### config.mk
export PLATFORM = asap7
export DESIGN_NAME = wb_stage_flat
export DESIGN_NICKNAME = d
export VERILOG_FILES = /design/src/rtl/wb_dmem_if.sv /design/src/rtl/wb_stage.sv /design/src/flat_wrapper.sv
export SDC_FILE = /design/constraint.sdc
export NUM_CORES = 1
export LEC_CHECK = 0
export BUFFER_PORTS_ARGS = -buffer_cell BUFx2_ASAP7_75t_R
export CAP_MARGIN = 20
export CORE_MARGIN = 1.2
export CORE_UTILIZATION = 35
export CORNER = WC
export DETAILED_ROUTE_END_ITERATION = 10
export PLACE_DENSITY = 0.62
export SLEW_MARGIN = 15
export SYNTH_ARGS = -nofsm -noshare
export SYNTH_HDL_FRONTEND = slang
export SYNTH_SLANG_ARGS = --single-unit
### constraint.sdc
# times in ps, capacitances in fF
create_clock -name clk -period 1740 [get_ports clk]
set_input_delay 174 -clock clk [delete_from_list [all_inputs] [get_ports clk]]
set_output_delay 174 -clock clk [all_outputs]
set_load 5 [all_outputs]
### src/rtl/wb_dmem_if.sv
// Data-memory bus between the writeback stage and data memory.
// Word-wide req/gnt/rvalid handshake; the stage is the master.
interface wb_dmem_if #(
    parameter int DATA_W = 32
);
    logic              DMemReq;
    logic              DMemWe;
    logic [DATA_W-1:0] DMemAddr;
    logic [DATA_W-1:0] DMemWData;
    logic              DMemGnt;
    logic              DMemRValid;
    logic [DATA_W-1:0] DMemRData;

    modport master (
        output DMemReq, DMemWe, DMemAddr, DMemWData,
        input  DMemGnt, DMemRValid, DMemRData
    );

    modport slave (
        input  DMemReq, DMemWe, DMemAddr, DMemWData,
        output DMemGnt, DMemRValid, DMemRData
    );
endinterface

### src/rtl/wb_stage.sv
// Writeback stage: finishes the popcount tree, runs word loads/stores on the
// data-memory bus, selects the RF writeback value and stalls the pipe while a
// memory access is outstanding.
// Optional macro POPCNT_ACC_EN adds a saturating 16-bit popcount accumulator.
module wb_stage #(
    parameter int DATA_W      = 32,
    parameter int TIMEOUT_CYC = 255
) (
    input  logic              clk,
    input  logic              reset,
    input  logic [4:0]        A3_W,
    input  logic [DATA_W-1:0] RD2_W,
    input  logic [DATA_W-1:0] ALUResultW,
    input  logic [DATA_W-1:0] PCNextW,
    input  logic [2:0]        popcnt_lvl2_W [7:0],
    input  logic              RegWriteW,
    input  logic              MemReadW,
    input  logic              MemWriteW,
    input  logic [1:0]        ResultSrcW,
    wb_dmem_if.master         dmem,
    output logic              WE3,
    output logic [4:0]        A3,
    output logic [DATA_W-1:0] WD3,
    output logic              StallReqW,
    output logic              MisalignW,
    output logic              BusErrW,
    output logic [5:0]        PopcntW
);
    localparam logic [1:0] S_IDLE = 2'd0;
    localparam logic [1:0] S_REQ  = 2'd1;
    localparam logic [1:0] S_RESP = 2'd2;
    localparam logic [1:0] S_DONE = 2'd3;

    // Wide enough to hold TIMEOUT_CYC itself (and at least one bit when it is 0).
    localparam int CNT_W = $clog2(TIMEOUT_CYC + 2);

    logic [1:0]        state_reg, state_next;
    logic [CNT_W-1:0]  cnt_reg;
    logic              errflag_reg;
    logic [DATA_W-1:0] load_data_reg;

    logic              mem_op, misaligned, tmo;
    logic              req, stall, misalign, buserr, we3_raw;
    logic [DATA_W-1:0] pop_wd, result;
    logic [5:0]        psum [8:0];

    // Final popcount level: running sum of the eight partial counts (max 32).
    assign psum[0] = 6'd0;
    generate
        for (genvar gi = 0; gi < 8; gi++) begin : g_pop
            assign psum[gi+1] = psum[gi] + {3'b000, popcnt_lvl2_W[gi]};
        end
    endgenerate
    assign PopcntW = psum[8];

    assign mem_op     = MemReadW | MemWriteW;
    assign misaligned = mem_op & (ALUResultW[1:0] != 2'b00);
    assign tmo        = (TIMEOUT_CYC != 0) && (cnt_reg == CNT_W'(TIMEOUT_CYC));

`ifdef POPCNT_ACC_EN
    logic [15:0] acc_reg, acc_next;
    logic [16:0] acc_sum;
    logic        acc_upd;

    assign acc_sum = {1'b0, acc_reg} + {11'd0, PopcntW};
    assign acc_upd = (state_reg == S_IDLE) && !mem_op && (ResultSrcW == 2'b11);

    // Writing a popcount to x0 is the accumulator clear; otherwise saturating add.
    always_comb begin
        if (RegWriteW && (A3_W == 5'd0))
            acc_next = 16'h0000;
        else if (acc_sum[16])
            acc_next = 16'hFFFF;
        else
            acc_next = acc_sum[15:0];
    end

    // Accumulator advances once per popcount instruction retiring in IDLE.
    always_ff @(posedge clk or posedge reset) begin
        if (reset)
            acc_reg <= 16'h0000;
        else if (acc_upd)
            acc_reg <= acc_next;
    end

    assign pop_wd = {{(DATA_W-16){1'b0}}, acc_next};
`else
    assign pop_wd = {{(DATA_W-6){1'b0}}, PopcntW};
`endif

    // Writeback source select.
    always_comb begin
        case (ResultSrcW)
            2'b00:   result = ALUResultW;
            2'b01:   result = load_data_reg;
            2'b10:   result = PCNextW;
            default: result = pop_wd;
        endcase
    end

    // Next-state and per-state control; timeout wins over gnt/rvalid.
    always_comb begin
        state_next = state_reg;
        req        = 1'b0;
        stall      = 1'b0;
        misalign   = 1'b0;
        buserr     = 1'b0;
        we3_raw    = 1'b0;
        case (state_reg)
            S_IDLE: begin
                if (!mem_op) begin
                    we3_raw = RegWriteW;
                end else if (misaligned) begin
                    misalign = 1'b1;
                end else begin
                    stall      = 1'b1;
                    state_next = S_REQ;
                end
            end
            S_REQ: begin
                stall = 1'b1;
                if (tmo) begin
                    buserr     = 1'b1;
                    state_next = S_DONE;
                end else begin
                    req = 1'b1;
                    if (dmem.DMemGnt)
                        state_next = MemWriteW ? S_DONE : S_RESP;
                end
            end
            S_RESP: begin
                stall = 1'b1;
                if (tmo) begin
                    buserr     = 1'b1;
                    state_next = S_DONE;
                end else if (dmem.DMemRValid) begin
                    state_next = S_DONE;
                end
            end
            default: begin
                we3_raw    = RegWriteW & MemReadW & ~errflag_reg;
                state_next = S_IDLE;
            end
        endcase
    end

    // State, timeout counter, error flag and captured load data.
    always_ff @(posedge clk or posedge reset) begin
        if (reset) begin
            state_reg     <= S_IDLE;
            cnt_reg       <= '0;
            errflag_reg   <= 1'b0;
            load_data_reg <= '0;
        end else begin
            state_reg <= state_next;
            if (state_reg == S_IDLE)
                cnt_reg <= '0;
            else if ((state_reg == S_REQ) || (state_reg == S_RESP))
                cnt_reg <= cnt_reg + CNT_W'(1);
            if (buserr)
                errflag_reg <= 1'b1;
            else if (state_reg == S_DONE)
                errflag_reg <= 1'b0;
            if ((state_reg == S_RESP) && !tmo && dmem.DMemRValid)
                load_data_reg <= dmem.DMemRData;
        end
    end

    // Outputs are forced low while reset is held; x0 is never written.
    assign dmem.DMemReq   = req & ~reset;
    assign dmem.DMemWe    = req & MemWriteW & ~reset;
    assign dmem.DMemAddr  = (req && !reset) ? {ALUResultW[DATA_W-1:2], 2'b00} : '0;
    assign dmem.DMemWData = (req && !reset) ? RD2_W : '0;
    assign WE3       = we3_raw & (A3_W != 5'd0) & ~reset;
    assign A3        = reset ? 5'd0 : A3_W;
    assign WD3       = reset ? '0 : result;
    assign StallReqW = stall & ~reset;
    assign MisalignW = misalign & ~reset;
    assign BusErrW   = buserr & ~reset;
endmodule

### src/flat_wrapper.sv
// flat-port wrapper written by rule: the top's interface ports become plain ports
module wb_stage_flat 
#(
    parameter int DATA_W      = 32,
    parameter int TIMEOUT_CYC = 255
)
  (clk, reset, A3_W, RD2_W, ALUResultW, PCNextW, popcnt_lvl2_W, RegWriteW, MemReadW, MemWriteW, ResultSrcW, WE3, A3, WD3, StallReqW, MisalignW, BusErrW, PopcntW, dmem_DMemReq, dmem_DMemWe, dmem_DMemAddr, dmem_DMemWData, dmem_DMemGnt, dmem_DMemRValid, dmem_DMemRData);
  wb_dmem_if #(.DATA_W(DATA_W)) dmem_i ();
  input  logic clk;
  input  logic reset;
  input  logic [4:0] A3_W;
  input  logic [DATA_W-1:0] RD2_W;
  input  logic [DATA_W-1:0] ALUResultW;
  input  logic [DATA_W-1:0] PCNextW;
  input  logic [2:0] popcnt_lvl2_W[7:0];
  input  logic RegWriteW;
  input  logic MemReadW;
  input  logic MemWriteW;
  input  logic [1:0] ResultSrcW;
  output logic WE3;
  output logic [4:0] A3;
  output logic [DATA_W-1:0] WD3;
  output logic StallReqW;
  output logic MisalignW;
  output logic BusErrW;
  output logic [5:0] PopcntW;
  output wire logic [$bits(dmem_i.DMemReq)-1:0] dmem_DMemReq;
  output wire logic [$bits(dmem_i.DMemWe)-1:0] dmem_DMemWe;
  output wire logic [$bits(dmem_i.DMemAddr)-1:0] dmem_DMemAddr;
  output wire logic [$bits(dmem_i.DMemWData)-1:0] dmem_DMemWData;
  input wire logic [$bits(dmem_i.DMemGnt)-1:0] dmem_DMemGnt;
  input wire logic [$bits(dmem_i.DMemRValid)-1:0] dmem_DMemRValid;
  input wire logic [$bits(dmem_i.DMemRData)-1:0] dmem_DMemRData;
  assign dmem_DMemReq = dmem_i.DMemReq;
  assign dmem_DMemWe = dmem_i.DMemWe;
  assign dmem_DMemAddr = dmem_i.DMemAddr;
  assign dmem_DMemWData = dmem_i.DMemWData;
  assign dmem_i.DMemGnt = dmem_DMemGnt;
  assign dmem_i.DMemRValid = dmem_DMemRValid;
  assign dmem_i.DMemRData = dmem_DMemRData;
  wb_stage #(.DATA_W(DATA_W), .TIMEOUT_CYC(TIMEOUT_CYC)) u_core (.clk(clk), .reset(reset), .A3_W(A3_W), .RD2_W(RD2_W), .ALUResultW(ALUResultW), .PCNextW(PCNextW), .popcnt_lvl2_W(popcnt_lvl2_W), .RegWriteW(RegWriteW), .MemReadW(MemReadW), .MemWriteW(MemWriteW), .ResultSrcW(ResultSrcW), .dmem(dmem_i), .WE3(WE3), .A3(A3), .WD3(WD3), .StallReqW(StallReqW), .MisalignW(MisalignW), .BusErrW(BusErrW), .PopcntW(PopcntW));
endmodule
### asap7_excerpts/config.mk
# Some lines of asap7/config.mk
# The design's config.mk overrides what is set with ?=.
export DONT_USE_CELLS          = *x1p*_ASAP7* *xp*_ASAP7*
export DONT_USE_CELLS          += SDF* ICG*
export PLACE_DENSITY ?= 0.60
export MIN_ROUTING_LAYER       ?= M2
export MIN_CLK_ROUTING_LAYER   ?= M4
export MAX_ROUTING_LAYER       ?= M7
### asap7_excerpts/tech.lef
# Some lines of asap7/lef/asap7_tech_1x_201209.lef
LAYER M1
  TYPE ROUTING ;
  DIRECTION VERTICAL ;
  PITCH 0.036 ;
  WIDTH 0.018 ;
END M1
LAYER M2
  TYPE ROUTING ;
  DIRECTION HORIZONTAL ;
  WIDTH 0.018 ;
  PITCH 0.045 0.036 ;
END M2
LAYER M3
  TYPE ROUTING ;
  DIRECTION VERTICAL ;
  PITCH 0.036 ;
  WIDTH 0.018 ;
END M3
LAYER M4
  TYPE ROUTING ;
  DIRECTION HORIZONTAL ;
  PITCH 0.048 ;
  WIDTH 0.024 ;
END M4
LAYER M5
  TYPE ROUTING ;
  DIRECTION VERTICAL ;
  PITCH 0.048 ;
  WIDTH 0.024 ;
END M5
LAYER M6
  TYPE ROUTING ;
  DIRECTION HORIZONTAL ;
  PITCH 0.064 ;
  WIDTH 0.032 ;
END M6
LAYER M7
  TYPE ROUTING ;
  DIRECTION VERTICAL ;
  PITCH 0.064 ;
  WIDTH 0.032 ;
  TYPE ROUTING ;
  DIRECTION VERTICAL ;
END M7
# Some lines of asap7/lef/asap7sc7p5t_28_R_1x_220121a.lef
SITE asap7sc7p5t
  CLASS CORE ;
  SIZE 0.054 BY 0.270 ;
END asap7sc7p5t
### asap7_excerpts/setRC.tcl
# Some lines of asap7/setRC.tcl
# Resistance in kohm and capacitance in fF, per um of wire. Final timing uses extracted values instead.
set_layer_rc -layer M2 -resistance 4.62311E-02 -capacitance 1.84542E-01
set_layer_rc -layer M3 -resistance 3.63251E-02 -capacitance 1.53955E-01
set_layer_rc -layer M4 -resistance 2.03083E-02 -capacitance 1.89434E-01
set_layer_rc -layer M5 -resistance 1.93005E-02 -capacitance 1.71593E-01
set_layer_rc -layer M6 -resistance 1.18619E-02 -capacitance 1.76146E-01
set_layer_rc -layer M7 -resistance 1.25311E-02 -capacitance 1.47030E-01
set_wire_rc -signal -resistance 3.23151E-02 -capacitance 1.73323E-01
set_wire_rc -clock -resistance 5.13971E-02 -capacitance 1.44549E-01
### asap7_excerpts/cells.lib
/* An excerpt, not the whole library; the values are those that the flow read. It holds, for a
   selection of cell families, the type with the most instances after synthesis (run 1). It also
   covers part of the worst setup path after synthesis (run 1). Some of that path's arcs have their
   delay table, with only the index points near the path's slews and loads. Where several tables fit
   an arc's edges, the slowest sets its delay; tables that set no delay on this path are left out.
   The other tables are samples, cut to their first index points. All files have the units and
   conditions of the first. Everything else is left out. */
/* asap7/lib/NLDM/asap7sc7p5t_INVBUF_RVT_SS_nldm_220122.lib.gz */
library (asap7sc7p5t_INVBUF_RVT_SS_nldm_211120) {
  delay_model : table_lookup;
  capacitive_load_unit (1,ff);
  leakage_power_unit : "1pW";
  time_unit : "1ps";
  voltage_unit : "1V";
  nom_temperature : 100;
  nom_voltage : 0.63;
  operating_conditions (PVT_0P63V_100C) {
    process : 1;
    temperature : 100;
    voltage : 0.63;
  }
  lu_table_template (delay_template_7x7_x1) {
    variable_1 : input_net_transition;
    variable_2 : total_output_net_capacitance;
  }
  cell (BUFx2_ASAP7_75t_R) {
    area : 0.0729;
    pin (Y) {
      direction : output;
      function : "A";
      max_capacitance : 92.16;
      timing () {
        related_pin : "A";
        timing_sense : positive_unate;
        timing_type : combinational;
        cell_fall (delay_template_7x7_x1) {
          index_1 ("10, 20");
          index_2 ("1.44, 2.88, 5.76, 11.52");
          values ( \
            "29.3422, 33.9744, 41.8852, 56.3616", \
            "32.9584, 37.607, 45.5072, 60.0092" \
          );
        }
      }
    }
    pin (A) {
      direction : input;
      capacitance : 0.5065;
      rise_capacitance : 0.5065;
      fall_capacitance : 0.506375;
    }
  }
  cell (INVx1_ASAP7_75t_R) {
    area : 0.04374;
    pin (Y) {
      direction : output;
      function : "!A";
      max_capacitance : 46.08;
      timing () {
        related_pin : "A";
        timing_sense : negative_unate;
        timing_type : combinational;
        cell_rise (delay_template_7x7_x1) {
          index_1 ("40, 80");
          index_2 ("1.44, 2.88, 5.76");
          values ( \
            "26.8262, 36.9058, 55.3468", \
            "36.0015, 49.924, 70.5385" \
          );
        }
      }
    }
    pin (A) {
      direction : input;
      capacitance : 0.578766;
      rise_capacitance : 0.578766;
      fall_capacitance : 0.578112;
    }
  }
}
/* asap7/lib/NLDM/asap7sc7p5t_OA_RVT_SS_nldm_211120.lib.gz */
library (asap7sc7p5t_OA_RVT_SS_nldm_211120) {
  lu_table_template (delay_template_7x7_x1) {
    variable_1 : input_net_transition;
    variable_2 : total_output_net_capacitance;
  }
  cell (OA211x2_ASAP7_75t_R) {
    area : 0.11664;
    pin (Y) {
      direction : output;
      function : "(A1 * B * C) + (A2 * B * C)";
      max_capacitance : 92.16;
      timing () {
        related_pin : "B";
        timing_sense : positive_unate;
        timing_type : combinational;
        when : "(A1 * A2 * C)";
        cell_fall (delay_template_7x7_x1) {
          index_1 ("5, 10");
          index_2 ("1.44, 2.88");
          values ( \
            "52.6754, 58.8834", \
            "54.3689, 60.5942" \
          );
        }
      }
    }
    pin (A1) {
      direction : input;
      capacitance : 0.452518;
      rise_capacitance : 0.450054;
      fall_capacitance : 0.452518;
    }
    pin (A2) {
      direction : input;
      capacitance : 0.481403;
      rise_capacitance : 0.481403;
      fall_capacitance : 0.480953;
    }
    pin (B) {
      direction : input;
      capacitance : 0.364942;
      rise_capacitance : 0.364942;
      fall_capacitance : 0.359935;
    }
    pin (C) {
      direction : input;
      capacitance : 0.375156;
      rise_capacitance : 0.375156;
      fall_capacitance : 0.368269;
    }
  }
  cell (OA21x2_ASAP7_75t_R) {
    area : 0.10206;
    leakage_power () {
      value : 2495.68;
    }
    pin (Y) {
      direction : output;
      function : "(A1 * B) + (A2 * B)";
      max_capacitance : 92.16;
    }
    pin (A1) {
      direction : input;
      capacitance : 0.513005;
      rise_capacitance : 0.508331;
      fall_capacitance : 0.513005;
    }
    pin (A2) {
      direction : input;
      capacitance : 0.542924;
      rise_capacitance : 0.542924;
      fall_capacitance : 0.542145;
    }
    pin (B) {
      direction : input;
      capacitance : 0.531608;
      rise_capacitance : 0.531608;
      fall_capacitance : 0.525547;
    }
  }
}
/* asap7/lib/NLDM/asap7sc7p5t_SIMPLE_RVT_SS_nldm_211120.lib.gz */
library (asap7sc7p5t_SIMPLE_RVT_SS_nldm_211120) {
  lu_table_template (delay_template_7x7_x1) {
    variable_1 : input_net_transition;
    variable_2 : total_output_net_capacitance;
  }
  power_lut_template (power_template_7x7_x1) {
    variable_1 : input_transition_time;
    variable_2 : total_output_net_capacitance;
  }
  cell (AND2x2_ASAP7_75t_R) {
    area : 0.08748;
    leakage_power () {
      value : 2258.46;
    }
    pin (Y) {
      direction : output;
      function : "(A * B)";
      max_capacitance : 92.16;
      internal_power () {
        related_pin : "B";
        rise_power (power_template_7x7_x1) {
          index_1 ("5, 10");
          index_2 ("1.44, 2.88");
          values ( \
            "0.138848, 0.144898", \
            "0.13715, 0.142799" \
          );
        }
      }
    }
    pin (A) {
      direction : input;
      capacitance : 0.447496;
      rise_capacitance : 0.447496;
      fall_capacitance : 0.437154;
    }
    pin (B) {
      direction : input;
      capacitance : 0.490388;
      rise_capacitance : 0.489888;
      fall_capacitance : 0.490388;
    }
  }
  cell (FAx1_ASAP7_75t_R) {
    area : 0.20412;
    pin (CON) {
      direction : output;
      function : "(!A * !B) + (!A * !CI) + (!B * !CI)";
      max_capacitance : 46.08;
    }
    pin (SN) {
      direction : output;
      function : "(A * B * !CI) + (A * !B * CI) + (!A * B * CI) + (!A * !B * !CI)";
      max_capacitance : 46.08;
      timing () {
        related_pin : "CON";
        timing_sense : negative_unate;
        timing_type : combinational_rise;
        when : "(!A * !B * CI)";
        cell_rise (delay_template_7x7_x1) {
          index_1 ("40, 80, 160");
          index_2 ("0.72, 1.44");
          values ( \
            "27.8997, 35.5538", \
            "36.1527, 46.5945", \
            "46.6791, 60.9076" \
          );
        }
      }
    }
    pin (A) {
      direction : input;
      capacitance : 1.68142;
      rise_capacitance : 1.68142;
      fall_capacitance : 1.67812;
    }
    pin (B) {
      direction : input;
      capacitance : 1.83977;
      rise_capacitance : 1.83875;
      fall_capacitance : 1.83977;
    }
    pin (CI) {
      direction : input;
      capacitance : 1.3961;
      rise_capacitance : 1.3915;
      fall_capacitance : 1.3961;
    }
  }
  cell (NAND2x1_ASAP7_75t_R) {
    area : 0.08748;
    leakage_power () {
      value : 1019.9;
    }
    pin (Y) {
      direction : output;
      function : "(!A) + (!B)";
      max_capacitance : 46.08;
      timing () {
        related_pin : "B";
        timing_sense : negative_unate;
        timing_type : combinational;
        cell_rise (delay_template_7x7_x1) {
          index_1 ("80, 160, 320");
          index_2 ("0.72, 1.44");
          values ( \
            "30.7731, 39.3122", \
            "41.2719, 53.0757", \
            "56.4957, 71.9807" \
          );
        }
      }
    }
    pin (A) {
      direction : input;
      capacitance : 0.924899;
      rise_capacitance : 0.924899;
      fall_capacitance : 0.89242;
    }
    pin (B) {
      direction : input;
      capacitance : 0.924444;
      rise_capacitance : 0.924352;
      fall_capacitance : 0.924444;
    }
  }
}
======== Cells and area after synthesis (run 1), for the excerpt's cell types ========
instances and area
  cell type         number  area (µm²)
  AND2x2            106     9.273
  OA21x2            70      7.144
  NAND2x1           64      5.599
  INVx1             48      2.100
  BUFx2             27      1.968
  FAx1              16      3.266
  OA211x2           6       0.700
  other types (32)  195     33.694
  all cells         532     63.744

======== Cell delays on the worst setup path before layout (run 1) ========
OpenSTA, ideal clock, no wires.
start of the path
  kind .................................... input -> output
  arrival at the input port ............... 174.0 ps
arc by arc
  cell type  pins     edges       input transition (ps)  fanout  output load (fF)  arc delay (ps)
  INVx1      A->Y     rise->fall  0.0                    1       1.84              11.7
  FAx1       B->CON   fall->rise  20.5                   4       3.29              69.1
  FAx1       CON->SN  rise->fall  122.8                  1       0.58              35.5
  INVx1      A->Y     fall->rise  43.9                   1       1.68              29.5
  FAx1       A->SN    rise->fall  35.5                   1       1.40              86.9
  FAx1       CI->CON  fall->rise  61.5                   4       2.53              68.5
  FAx1       CON->SN  rise->fall  107.5                  1       0.58              33.7
  INVx1      A->Y     fall->rise  48.2                   1       1.84              31.7
  FAx1       B->CON   rise->fall  38.6                   2       2.23              47.2
  FAx1       CON->SN  fall->rise  62.2                   2       1.37              40.7
  OR2x2      A->Y     rise->rise  85.2                   1       0.51              48.0
  BUFx2      A->Y     rise->rise  14.2                   2       2.27              30.9
  FAx1       CI->SN   rise->fall  22.4                   2       5.92              219.3
  NAND2x1    B->Y     fall->rise  180.8                  1       0.36              37.2
  OA211x2    B->Y     rise->rise  44.5                   1       0.58              45.2
  INVx1      A->Y     rise->fall  16.8                   1       0.36              10.4
  OA211x2    B->Y     fall->fall  8.9                    1       0.51              50.0
  BUFx2      A->Y     fall->fall  19.7                   1       5.00              43.3
end of the path
  arrival ................................. 1112.9 ps
  required time ........................... 1566.0 ps
  setup slack ............................. 453.1 ps

==> results.sh, run 1 <==
export IMPL_cp_arrival_ps=1023
export IMPL_yosysWarnings=1
export IMPL_dp_hpwl_mm=1.51
export IMPL_portBuffers=276
export IMPL_finalPower_uw=173
export IMPL_synthArstFlopShare_pct=100
export IMPL_drive_gt1_share_pct=60.5
export IMPL_chipWidth_um=15.9
export IMPL_relSlewSlack_pct=23.6
export IMPL_die_area_um2=253
export IMPL_synth_top_area_cell="DFFASRHQNx1"
export IMPL_wl_mm=1.83
export IMPL_final_hold_viol_count=0
export IMPL_setup_violations_final=0
export IMPL_netSwitchingFraction_pct=44.5
export IMPL_setup_tns_ps=0
export IMPL_ioPinCount=279
export IMPL_ys_types=39
export IMPL_synth_commonest_cells="AND2x2 (106), OA21x2 (70), NAND2x1 (64)"
export IMPL_worst_slack_ps=543
export IMPL_cts_inserted_buffers=5
export IMPL_routabilityCongestion=0.570
export IMPL_synth_cells=532
export IMPL_path_max_fanout=4
export IMPL_finalNetCount=1006
export IMPL_synth_top_area_share_pct=26.2
export IMPL_postCtsHoldBufs=0
export IMPL_cts_setup_buffers=0
export IMPL_netlist_area_um2=63.7
export IMPL_worst_hold_slack_ps=84.9
export IMPL_h_tree_depth=2
export IMPL_wl_per_cell_um=1.98
export IMPL_drc=0
export IMPL_yosys_top_cells_area="DFFASRHQNx1 (26%), AND2x2 (15%), OA21x2 (11%)"
export IMPL_path_clk_slew_ps=39
export IMPL_placeableCoreArea_um2=178
export IMPL_die_y_um=15.9
export IMPL_synthToLayoutAreaGrowth_pct=33.3
export IMPL_cts_resized=0
export IMPL_place_ws_ps=546
export IMPL_insertion_delay_ps=86
export IMPL_crit_path_end_kind="output pin"
export IMPL_via_count=5688
export IMPL_slew_viol_final=0
export IMPL_ys_flop_type="DFFASRHQNx1"
export IMPL_yosys_cell_count_top_type="AND2x2"
export IMPL_yosysSeqAreaShare_pct=26.2
export IMPL_wl_m4_um=213
export IMPL_pwr_share_comb_pct=66.1
export IMPL_intPower_uw=95.3
export IMPL_dp_cells=915
export IMPL_finClkSkew_ps=6.43
export IMPL_min_path_type="reg2reg"
export IMPL_grt_pass1_wl_mm=2.77
export IMPL_top_layer_used="M5"
export IMPL_max_slew_worst_pin_slew_ps=245
export IMPL_status="completed"
export IMPL_cts_tree="done"
export IMPL_start_util_pct=35.8
export IMPL_ys_seq_elements=44
export IMPL_first_pass_iters=4
export IMPL_ant_nets=0
export IMPL_clockRootBuffer="BUFx4"
export IMPL_max_freq_ghz=0.836
export IMPL_grt_util_all_layers_pct=8.52
export IMPL_largest_reg_flops=32
export IMPL_ir_drop_v=0.000607
export IMPL_p_leak_uw=0.989
export IMPL_layout_min_cycle_time_ps=1197
export IMPL_power_frac_clock_pct=8.1
export IMPL_powerDensity_mw_per_mm2=2040
export IMPL_seq_power_share_pct=25.8
export IMPL_start_kind="input port"
export IMPL_antennaDiodeCount=0
export IMPL_grt_setup_unrepaired="no"
export IMPL_row_count=49
export IMPL_avgSynthCellArea_um2=0.120
export IMPL_clkSinkCount=44
export IMPL_required_ps=1566
export IMPL_wl_m2_um=656
export IMPL_fin_crit_sh_pct=68.8
export IMPL_cts_buffer_depth=2
export IMPL_grt_max_degree=51
export IMPL_via_per_inst=6.16
export IMPL_critPathKind="in2out"
export IMPL_cap_violations=0
export IMPL_grt_pass1_vias=5612
export IMPL_p_switching_uw=77.1
export IMPL_layout_cells_non_filler=923
export IMPL_grt_ovfl_total=0
export IMPL_dr_first_iter_drc_count=84
export IMPL_detailroute_wirelength_m3_um=799
-- logic make-up after synthesis --
family	count (synthesis)	share of synthesized area, %
AND/OR/NAND/NOR	237	33.0
AO/OA/AOI/OAI	133	21.8
buffers and inverters	89	11.2
flip-flops	44	26.2
adder cells (fa/ha/maj)	19	5.74
XOR/XNOR	8	2.01
other	2	0.137
-- cell type report --
class / count / area (µm²)
clock buffer: 6 / 0.685
clock inverter: 2 / 0.175
fill: 989 / 92.9
inverter: 48 / 2.16
multi-input combinational: 397 / 39.8
sequential: 44 / 16.7
tap: 98 / 2.86
tie: 46 / 2.01
timing repair buffer: 282 / 20.6
-- routing by layer --
metal  vias to the layer above  GRT usage, %
M7                           -             0
M5                           0          3.86
M2                        2881          18.1
M6                           0             0
M4                         167          3.39
M1                        2214             -
M3                         426          16.4
-- path summary, 6_finish.rpt --
kind	startpoint	endpoint	slack [ps]	depth (start not counted)
max	popcnt_lvl2_W[20]	WD3[3]	543	15
min	u_core.errflag_reg$_DFFE_PP0P_	u_core.errflag_reg$_DFFE_PP0P_	85	1
max reg2reg	u_core.cnt_reg[0]$_DFFE_PP0P_	u_core.load_data_reg[31]$_DFFE_PP0P_	1185	5
min reg2reg	u_core.errflag_reg$_DFFE_PP0P_	u_core.errflag_reg$_DFFE_PP0P_	85	1
max in group asynchronous	reset	u_core.load_data_reg[1]$_DFFE_PP0P_	1429	3
min in group asynchronous	reset	u_core.load_data_reg[15]$_DFFE_PP0P_	145	2
-- through the flow --
stage               instance area (µm²)  util (%)
finish                             85.0      47.8
floorplan                          65.7         -
global placement                   84.1      47.3
detailed placement                 84.1      47.3
CTS                                85.0      47.8
global route                       85.0      47.8
-- worst max-delay path, cell delays in order --
cell and delay, ps:
BUFx2 20, INVx1 16, FAx1 110, INVx1 31
FAx1 91, FAx1 115, INVx1 32, FAx1 91
OR2x2 56, FAx1 101, NAND2x1 28, OA211x2 46
INVx1 13, OA211x2 51, BUFx2 45
-- cell usage in the layout, fill, tap and decap left out, types with 3 or more instances in the layout --
cell and count:
NAND2x1 64, XOR2x2 3, AOI21x1 3, OR5x1 3, TIEHIx1 44, BUFx2 282
BUFx4 5, NOR2x1 34, FAx1 16, XNOR2x2 5, AND2x2 106, DFFASRHQNx1 44
AND3x1 7, OR2x2 5, OA21x2 70, OR3x1 10, AO21x1 38, OAI21x1 4
MAJx2 3, AND4x1 3, OA211x2 6, INVx1 45
-- power groups by stage --
| stage | combinational, µW | clock, µW | sequential [µW] |
|---|---|---|---|
| after floorplan | 100 | 0 | 42.5 |
| after global placement | 114 | 0 | 45.4 |
| after detailed placement | 115 | 0 | 45.5 |
| after CTS | 115 | 14.5 | 44.9 |
| after global routing | 120 | 15.3 | 45.7 |
| final | 115 | 14.0 | 44.8 |
Note: power is estimated with default switching activity, not from simulation.
==> run 2: changes to the inputs <==
clock period = 1200 ps   (was 1740 ps; I/O delays follow)
==> run 2 against run 1 <==
Compared with the run above: critical path depth is the same; combinational power grew 44%; clock power up 46%; final area about the same; utilization is essentially flat; non-clock buffer count decreased by 1; critical path type unchanged.
==> results.sh, run 2 (synthesis results as in run 1) <==
export IMPL_status="completed"
export IMPL_crit_path_frequent_cell="FAx1"
export IMPL_detailroute_wirelength_m3_um=785
export IMPL_start_kind="input port"
export IMPL_setup_violations_final=0
export IMPL_die_y_um=15.9
export IMPL_fillCellCount=975
export IMPL_first_pass_iters=3
export IMPL_max_freq_ghz=0.902
export IMPL_h_tree_depth=2
export IMPL_max_slew_worst_pin_slew_ps=252
export IMPL_die_area_um2=253
export IMPL_path_max_fanout=4
export IMPL_wl_m2_um=673
export IMPL_cap_violations=0
export IMPL_cts_buffer_depth=2
export IMPL_relSlewSlack_pct=21.2
export IMPL_ant_nets=0
export IMPL_wl_m4_um=208
export IMPL_fin_crit_sh_pct=92.4
export IMPL_grt_pass1_vias=5597
export IMPL_via_per_inst=6.24
export IMPL_powerDensity_mw_per_mm2=2960
export IMPL_cp_arrival_ps=988
export IMPL_clkSinkCount=44
export IMPL_wl_per_cell_um=1.99
export IMPL_insertion_delay_ps=83
export IMPL_path_clk_slew_ps=37
export IMPL_cp_num_buf_inv=6
export IMPL_postCtsHoldBufs=0
export IMPL_routabilityCongestion=0.571
export IMPL_via_count=5750
export IMPL_required_ps=1080
export IMPL_finClkSkew_ps=4.55
export IMPL_crit_path_end_kind="output pin"
export IMPL_grt_ovfl_total=0
export IMPL_p_leak_uw=0.989
export IMPL_final_cell_mix="BUFx2 (281), AND2x2 (106), OA21x2 (70)"
export IMPL_path_cells="BUFx2 > INVx1 > FAx1 > INVx1 > FAx1 > FAx1 > INVx1 > FAx1 > OR2x2 > FAx1 > NAND2x1 > OA211x2 > INVx1 > OA211x2 > BUFx2"
export IMPL_grt_pass1_wl_mm=2.78
export IMPL_grt_util_all_layers_pct=8.52
export IMPL_worst_hold_slack_ps=64.9
export IMPL_row_count=49
export IMPL_wl_mm=1.84
export IMPL_largest_reg_flops=32
export IMPL_grt_max_degree=65
export IMPL_clockRootBuffer="BUFx4"
export IMPL_cts_tree="done"
export IMPL_start_util_pct=35.8
export IMPL_drive_gt1_share_pct=60.4
export IMPL_chipWidth_um=15.9
export IMPL_crit_path_max_incr_delay_ps=120
export IMPL_cts_setup_buffers=0
export IMPL_slew_viol_final=0
export IMPL_dr_first_iter_drc_count=102
export IMPL_cts_resized=0
export IMPL_ioPinCount=279
export IMPL_drc=0
export IMPL_cts_inserted_buffers=5
export IMPL_min_path_type="in2reg"
export IMPL_finalNetCount=1005
export IMPL_antennaDiodeCount=0
export IMPL_layout_commonest_cell="BUFx2"
export IMPL_portBuffers=276
export IMPL_setup_tns_ps=0
export IMPL_grt_setup_unrepaired="no"
export IMPL_layout_min_cycle_time_ps=1108
export IMPL_placeableCoreArea_um2=178
export IMPL_critPathKind="in2out"
export IMPL_slowest_stage="FAx1"
export IMPL_final_hold_viol_count=0
export IMPL_path_delay_family="adder cells"
export IMPL_ir_drop_v=0.00101
export IMPL_dp_hpwl_mm=1.50
export IMPL_synthToLayoutAreaGrowth_pct=33.3
-- run 2: cell count changes in the layout (fill, tap and decap cells not counted) --
cell,delta
BUFx5,+1
INVx5,-1
BUFx8,-1
BUFx2,-1
BUFx10,+1
-- run 2: layout make-up --
type	instances	area (µm²)	share of cell area, %
repair buffers	281	20.5	24.2
clock inverters	1	0.0729	0.0858
flip-flops and latches	44	16.7	19.6
multi-input cells	397	39.8	46.9
clock buffers	7	0.787	0.927
well taps	98	2.86	3.36
tie cells	46	2.01	2.37
inverters	48	2.16	2.54
-- run 2: worst reg2reg max path, stage by stage, from the launching register on --
cell and delay, ps:
DFFASRHQNx1 133, OR5x2 104, NOR3x1 42, OR4x1 37
BUFx5 89, OA21x2 97
-- run 2: metrics by stage --
step | utilization [%] | power [µW] | instances | worst slack (ps) | instance area [µm²]
4_1_cts | 47.8 | 253 | 922 | 94.5 | 84.9
2_1_floorplan | - | 207 | 576 | 21.1 | 65.7
3_5_place_dp | 47.3 | 232 | 914 | 96.9 | 84.1
5_1_grt | 47.8 | 262 | 922 | 58.8 | 84.9
6_report | 47.8 | 251 | 922 | 91.6 | 84.9
3_3_place_gp | 47.3 | 231 | 914 | 122 | 84.1
-- run 2: per-layer routing --
| metal | vias up | share of wire [%] | global-route usage [%] |
|---|---|---|---|
| M1 | 2212 | - | - |
| M2 | 2963 | 37 | 18.2 |
| M3 | 406 | 43 | 16.2 |
| M4 | 169 | 11 | 3.16 |
| M5 | 0 | 9.1 | 4.35 |
| M6 | 0 | 0 | 0 |
| M7 | - | 0 | 0 |
-- run 2: where the power goes --
group / switching (µW) / internal [µW] / total [µW]
clock network: 10.9 / 9.53 / 20.5
registers: 12.8 / 52.0 / 64.9
logic: 87.6 / 77.4 / 166
-- run 2: path summary, 6_finish.rpt --
check	start	endpoint	slack, ps	depth (start not counted)
min reg2reg	u_core.errflag_reg$_DFFE_PP0P_	u_core.errflag_reg$_DFFE_PP0P_	84	1
min	dmem_DMemRData[6]	u_core.load_data_reg[6]$_DFFE_PP0P_	65	2
min in group asynchronous	reset	u_core.load_data_reg[12]$_DFFE_PP0P_	75	2
max in group asynchronous	reset	u_core.load_data_reg[3]$_DFFE_PP0P_	945	3
max	popcnt_lvl2_W[20]	WD3[3]	92	15
max reg2reg	u_core.cnt_reg[0]$_DFFE_PP0P_	u_core.load_data_reg[12]$_DFFE_PP0P_	671	5
==> run 3: changes to the inputs <==
CELL_PAD_IN_SITES_DETAIL_PLACEMENT = 1   (was not set)
CELL_PAD_IN_SITES_GLOBAL_PLACEMENT = 1   (was not set)
CORE_UTILIZATION = 34   (was 35)
PLACE_DENSITY = 0.8   (was 0.62)
RECOVER_POWER = 50   (was not set)
==> run 3 against run 2 <==
Compared with the run above: the flow now finishes with violations (max-slew violations); flip-flop and latch count did not move; utilization shrank 1.5 points; clock power hardly changed; total power increased by 0.19%; first-iteration DRC count fell by 4.9%; clock skew increased by 3.0 ps; routed wire length rose by 5.3%; die area up 2.5%; final area about the same; critical path type unchanged; highest routed layer unchanged.
==> results.sh, run 3 (synthesis results as in run 1) <==
export IMPL_grt_util_all_layers_pct=8.94
export IMPL_path_max_fanout=4
export IMPL_start_util_pct=34.7
export IMPL_postCtsHoldBufs=0
export IMPL_seq_power_share_pct=25.8
export IMPL_p_leak_uw=0.987
export IMPL_ioPinCount=279
export IMPL_synthToLayoutAreaGrowth_pct=33.2
export IMPL_status="finished with violations"
export IMPL_cap_violations=0
export IMPL_wl_m2_um=732
export IMPL_clockRootBuffer="BUFx4"
export IMPL_relSlewSlack_pct=-46.8
export IMPL_m2_usage_pct=19.2
export IMPL_grt_setup_unrepaired="no"
export IMPL_chipWidth_um=16.1
export IMPL_place_area_um2=84.2
export IMPL_crit_path_end_kind="output pin"
export IMPL_finClkSkew_ps=7.51
export IMPL_finalNetCount=1005
export IMPL_powerDensity_mw_per_mm2=2960
export IMPL_min_from="dmem_DMemRData[22]"
export IMPL_largest_reg_flops=32
export IMPL_grt_pass1_wl_mm=2.99
export IMPL_antennaDiodeCount=0
export IMPL_intPower_uw=139
export IMPL_path_clk_slew_ps=43
export IMPL_wl_m4_um=182
export IMPL_m4_usage_pct=3.48
export IMPL_wl_per_cell_um=2.09
export IMPL_pwr_share_comb_pct=65.9
export IMPL_dr_first_iter_drc_count=97
export IMPL_drive_gt1_share_pct=60.2
export IMPL_max_slew_worst_pin_slew_ps=470
export IMPL_final_hold_viol_count=0
export IMPL_layout_min_cycle_time_ps=1095
export IMPL_busiest_layer="M2"
export IMPL_clkSinkCount=44
export IMPL_cts_setup_buffers=0
export IMPL_grt_pass1_vias=5711
export IMPL_min_path_type="in2reg"
export IMPL_row_count=50
export IMPL_cts_resized=0
export IMPL_insertion_delay_ps=86
export IMPL_setup_tns_ps=0
export IMPL_layout_cells_non_filler=924
export IMPL_start_kind="input port"
export IMPL_detailroute_wirelength_m3_um=852
export IMPL_m3_usage_pct=16.8
export IMPL_slew_viol_final=105
export IMPL_fillCellCount=1405
export IMPL_max_freq_ghz=0.913
export IMPL_via_count=5747
export IMPL_h_tree_depth=2
export IMPL_cts_buffer_depth=2
export IMPL_fin_crit_sh_pct=91.3
export IMPL_dp_cells=916
export IMPL_ir_drop_v=0.000944
export IMPL_drc=0
export IMPL_portBuffers=276
export IMPL_first_pass_iters=3
export IMPL_power_frac_clock_pct=8.3
export IMPL_p_switching_uw=112
export IMPL_ant_nets=0
export IMPL_setup_violations_final=0
export IMPL_via_per_inst=6.22
export IMPL_netSwitchingFraction_pct=44.6
export IMPL_wl_mm=1.94
export IMPL_routabilityCongestion=0.555
export IMPL_violations="max-slew violations"
export IMPL_cts_inserted_buffers=5
export IMPL_layout_commonest_cell="BUFx2"
export IMPL_cp_arrival_ps=975
export IMPL_post_route_cell_area_um2=84.9
export IMPL_grt_max_degree=65
export IMPL_required_ps=1080
export IMPL_placeableCoreArea_um2=184
export IMPL_die_y_um=16.1
export IMPL_dp_hpwl_mm=1.60
export IMPL_cts_tree="done"
export IMPL_worst_hold_slack_ps=60.9
export IMPL_final_cell_mix="BUFx2 (280), AND2x2 (106), OA21x2 (70)"
export IMPL_r2r_start="u_core.cnt_reg[0]$_DFFE_PP0P_"
export IMPL_die_area_um2=259
export IMPL_critPathKind="in2out"
export IMPL_crit_start="popcnt_lvl2_W[20]"
export IMPL_grt_ovfl_total=0
[run 3: cell count changes in the layout (fill, tap and decap cells not counted), sizes merged]
cell	delta
BUF	-1
INV	+1
[run 3: final timing paths]
path	endpoint	slack, ps	cells after the start
hold reg to reg	u_core.errflag_reg$_DFFE_PP0P_	84	1
max in group asynchronous	u_core.cnt_reg[1]$_DFFE_PP0P_	759	3
setup reg to reg	u_core.load_data_reg[2]$_DFFE_PP0P_	533	5
hold / removal	u_core.load_data_reg[22]$_DFFE_PP0P_	61	2
min in group asynchronous	u_core.load_data_reg[23]$_DFFE_PP0P_	190	2
setup / recovery	WD3[3]	105	15
[run 3: cell type report]
class / count / area, µm² / share of cell area, %
tie: 46 / 2.01 / 2.37
clock inverter: 2 / 0.175 / 0.206
timing repair buffer: 281 / 20.5 / 24.1
multi-input combinational: 397 / 39.8 / 46.9
tap: 100 / 2.92 / 3.43
clock buffer: 6 / 0.685 / 0.807
sequential: 44 / 16.7 / 19.6
inverter: 48 / 2.13 / 2.51
[run 3: layer usage]
metal | up-vias | part of all wire [%]
M7 | - | 0
M6 | 0 | 0
M5 | 0 | 8.7
M4 | 182 | 9.4
M3 | 396 | 44
M2 | 2957 | 38
M1 | 2212 | -
[run 3: metrics by stage]
| stage | util (%) | total power [µW] | setup slack [ps] |
|---|---|---|---|
| after floorplan | - | 207 | 21.1 |
| after global placement | 45.8 | 231 | 109 |
| after detailed placement | 45.8 | 233 | 101 |
| after CTS | 46.3 | 254 | 99.6 |
| after global routing | 46.2 | 263 | 55.7 |
| final | 46.2 | 252 | 105 |
[run 3: worst max-delay path: stages]
cell,delay [ps]
BUFx2,20
INVx1,16
FAx1,113
INVx1,31
FAx1,89
FAx1,117
INVx1,33
FAx1,89
OR2x2,55
FAx1,103
NAND2x1,29
OA211x2,46
INVx1,13
OA211x2,51
BUFx2,48
[run 3: power by group through the flow]
stage          registers [µW]  clock network [µW]  logic (µW)
5_1_grt                  66.3                22.7         174
2_1_floorplan            61.6                   0         145
3_5_place_dp             66.1                   0         167
4_1_cts                  65.1                21.5         167
3_3_place_gp             66.0                   0         165
6_report                 64.9                20.8         166
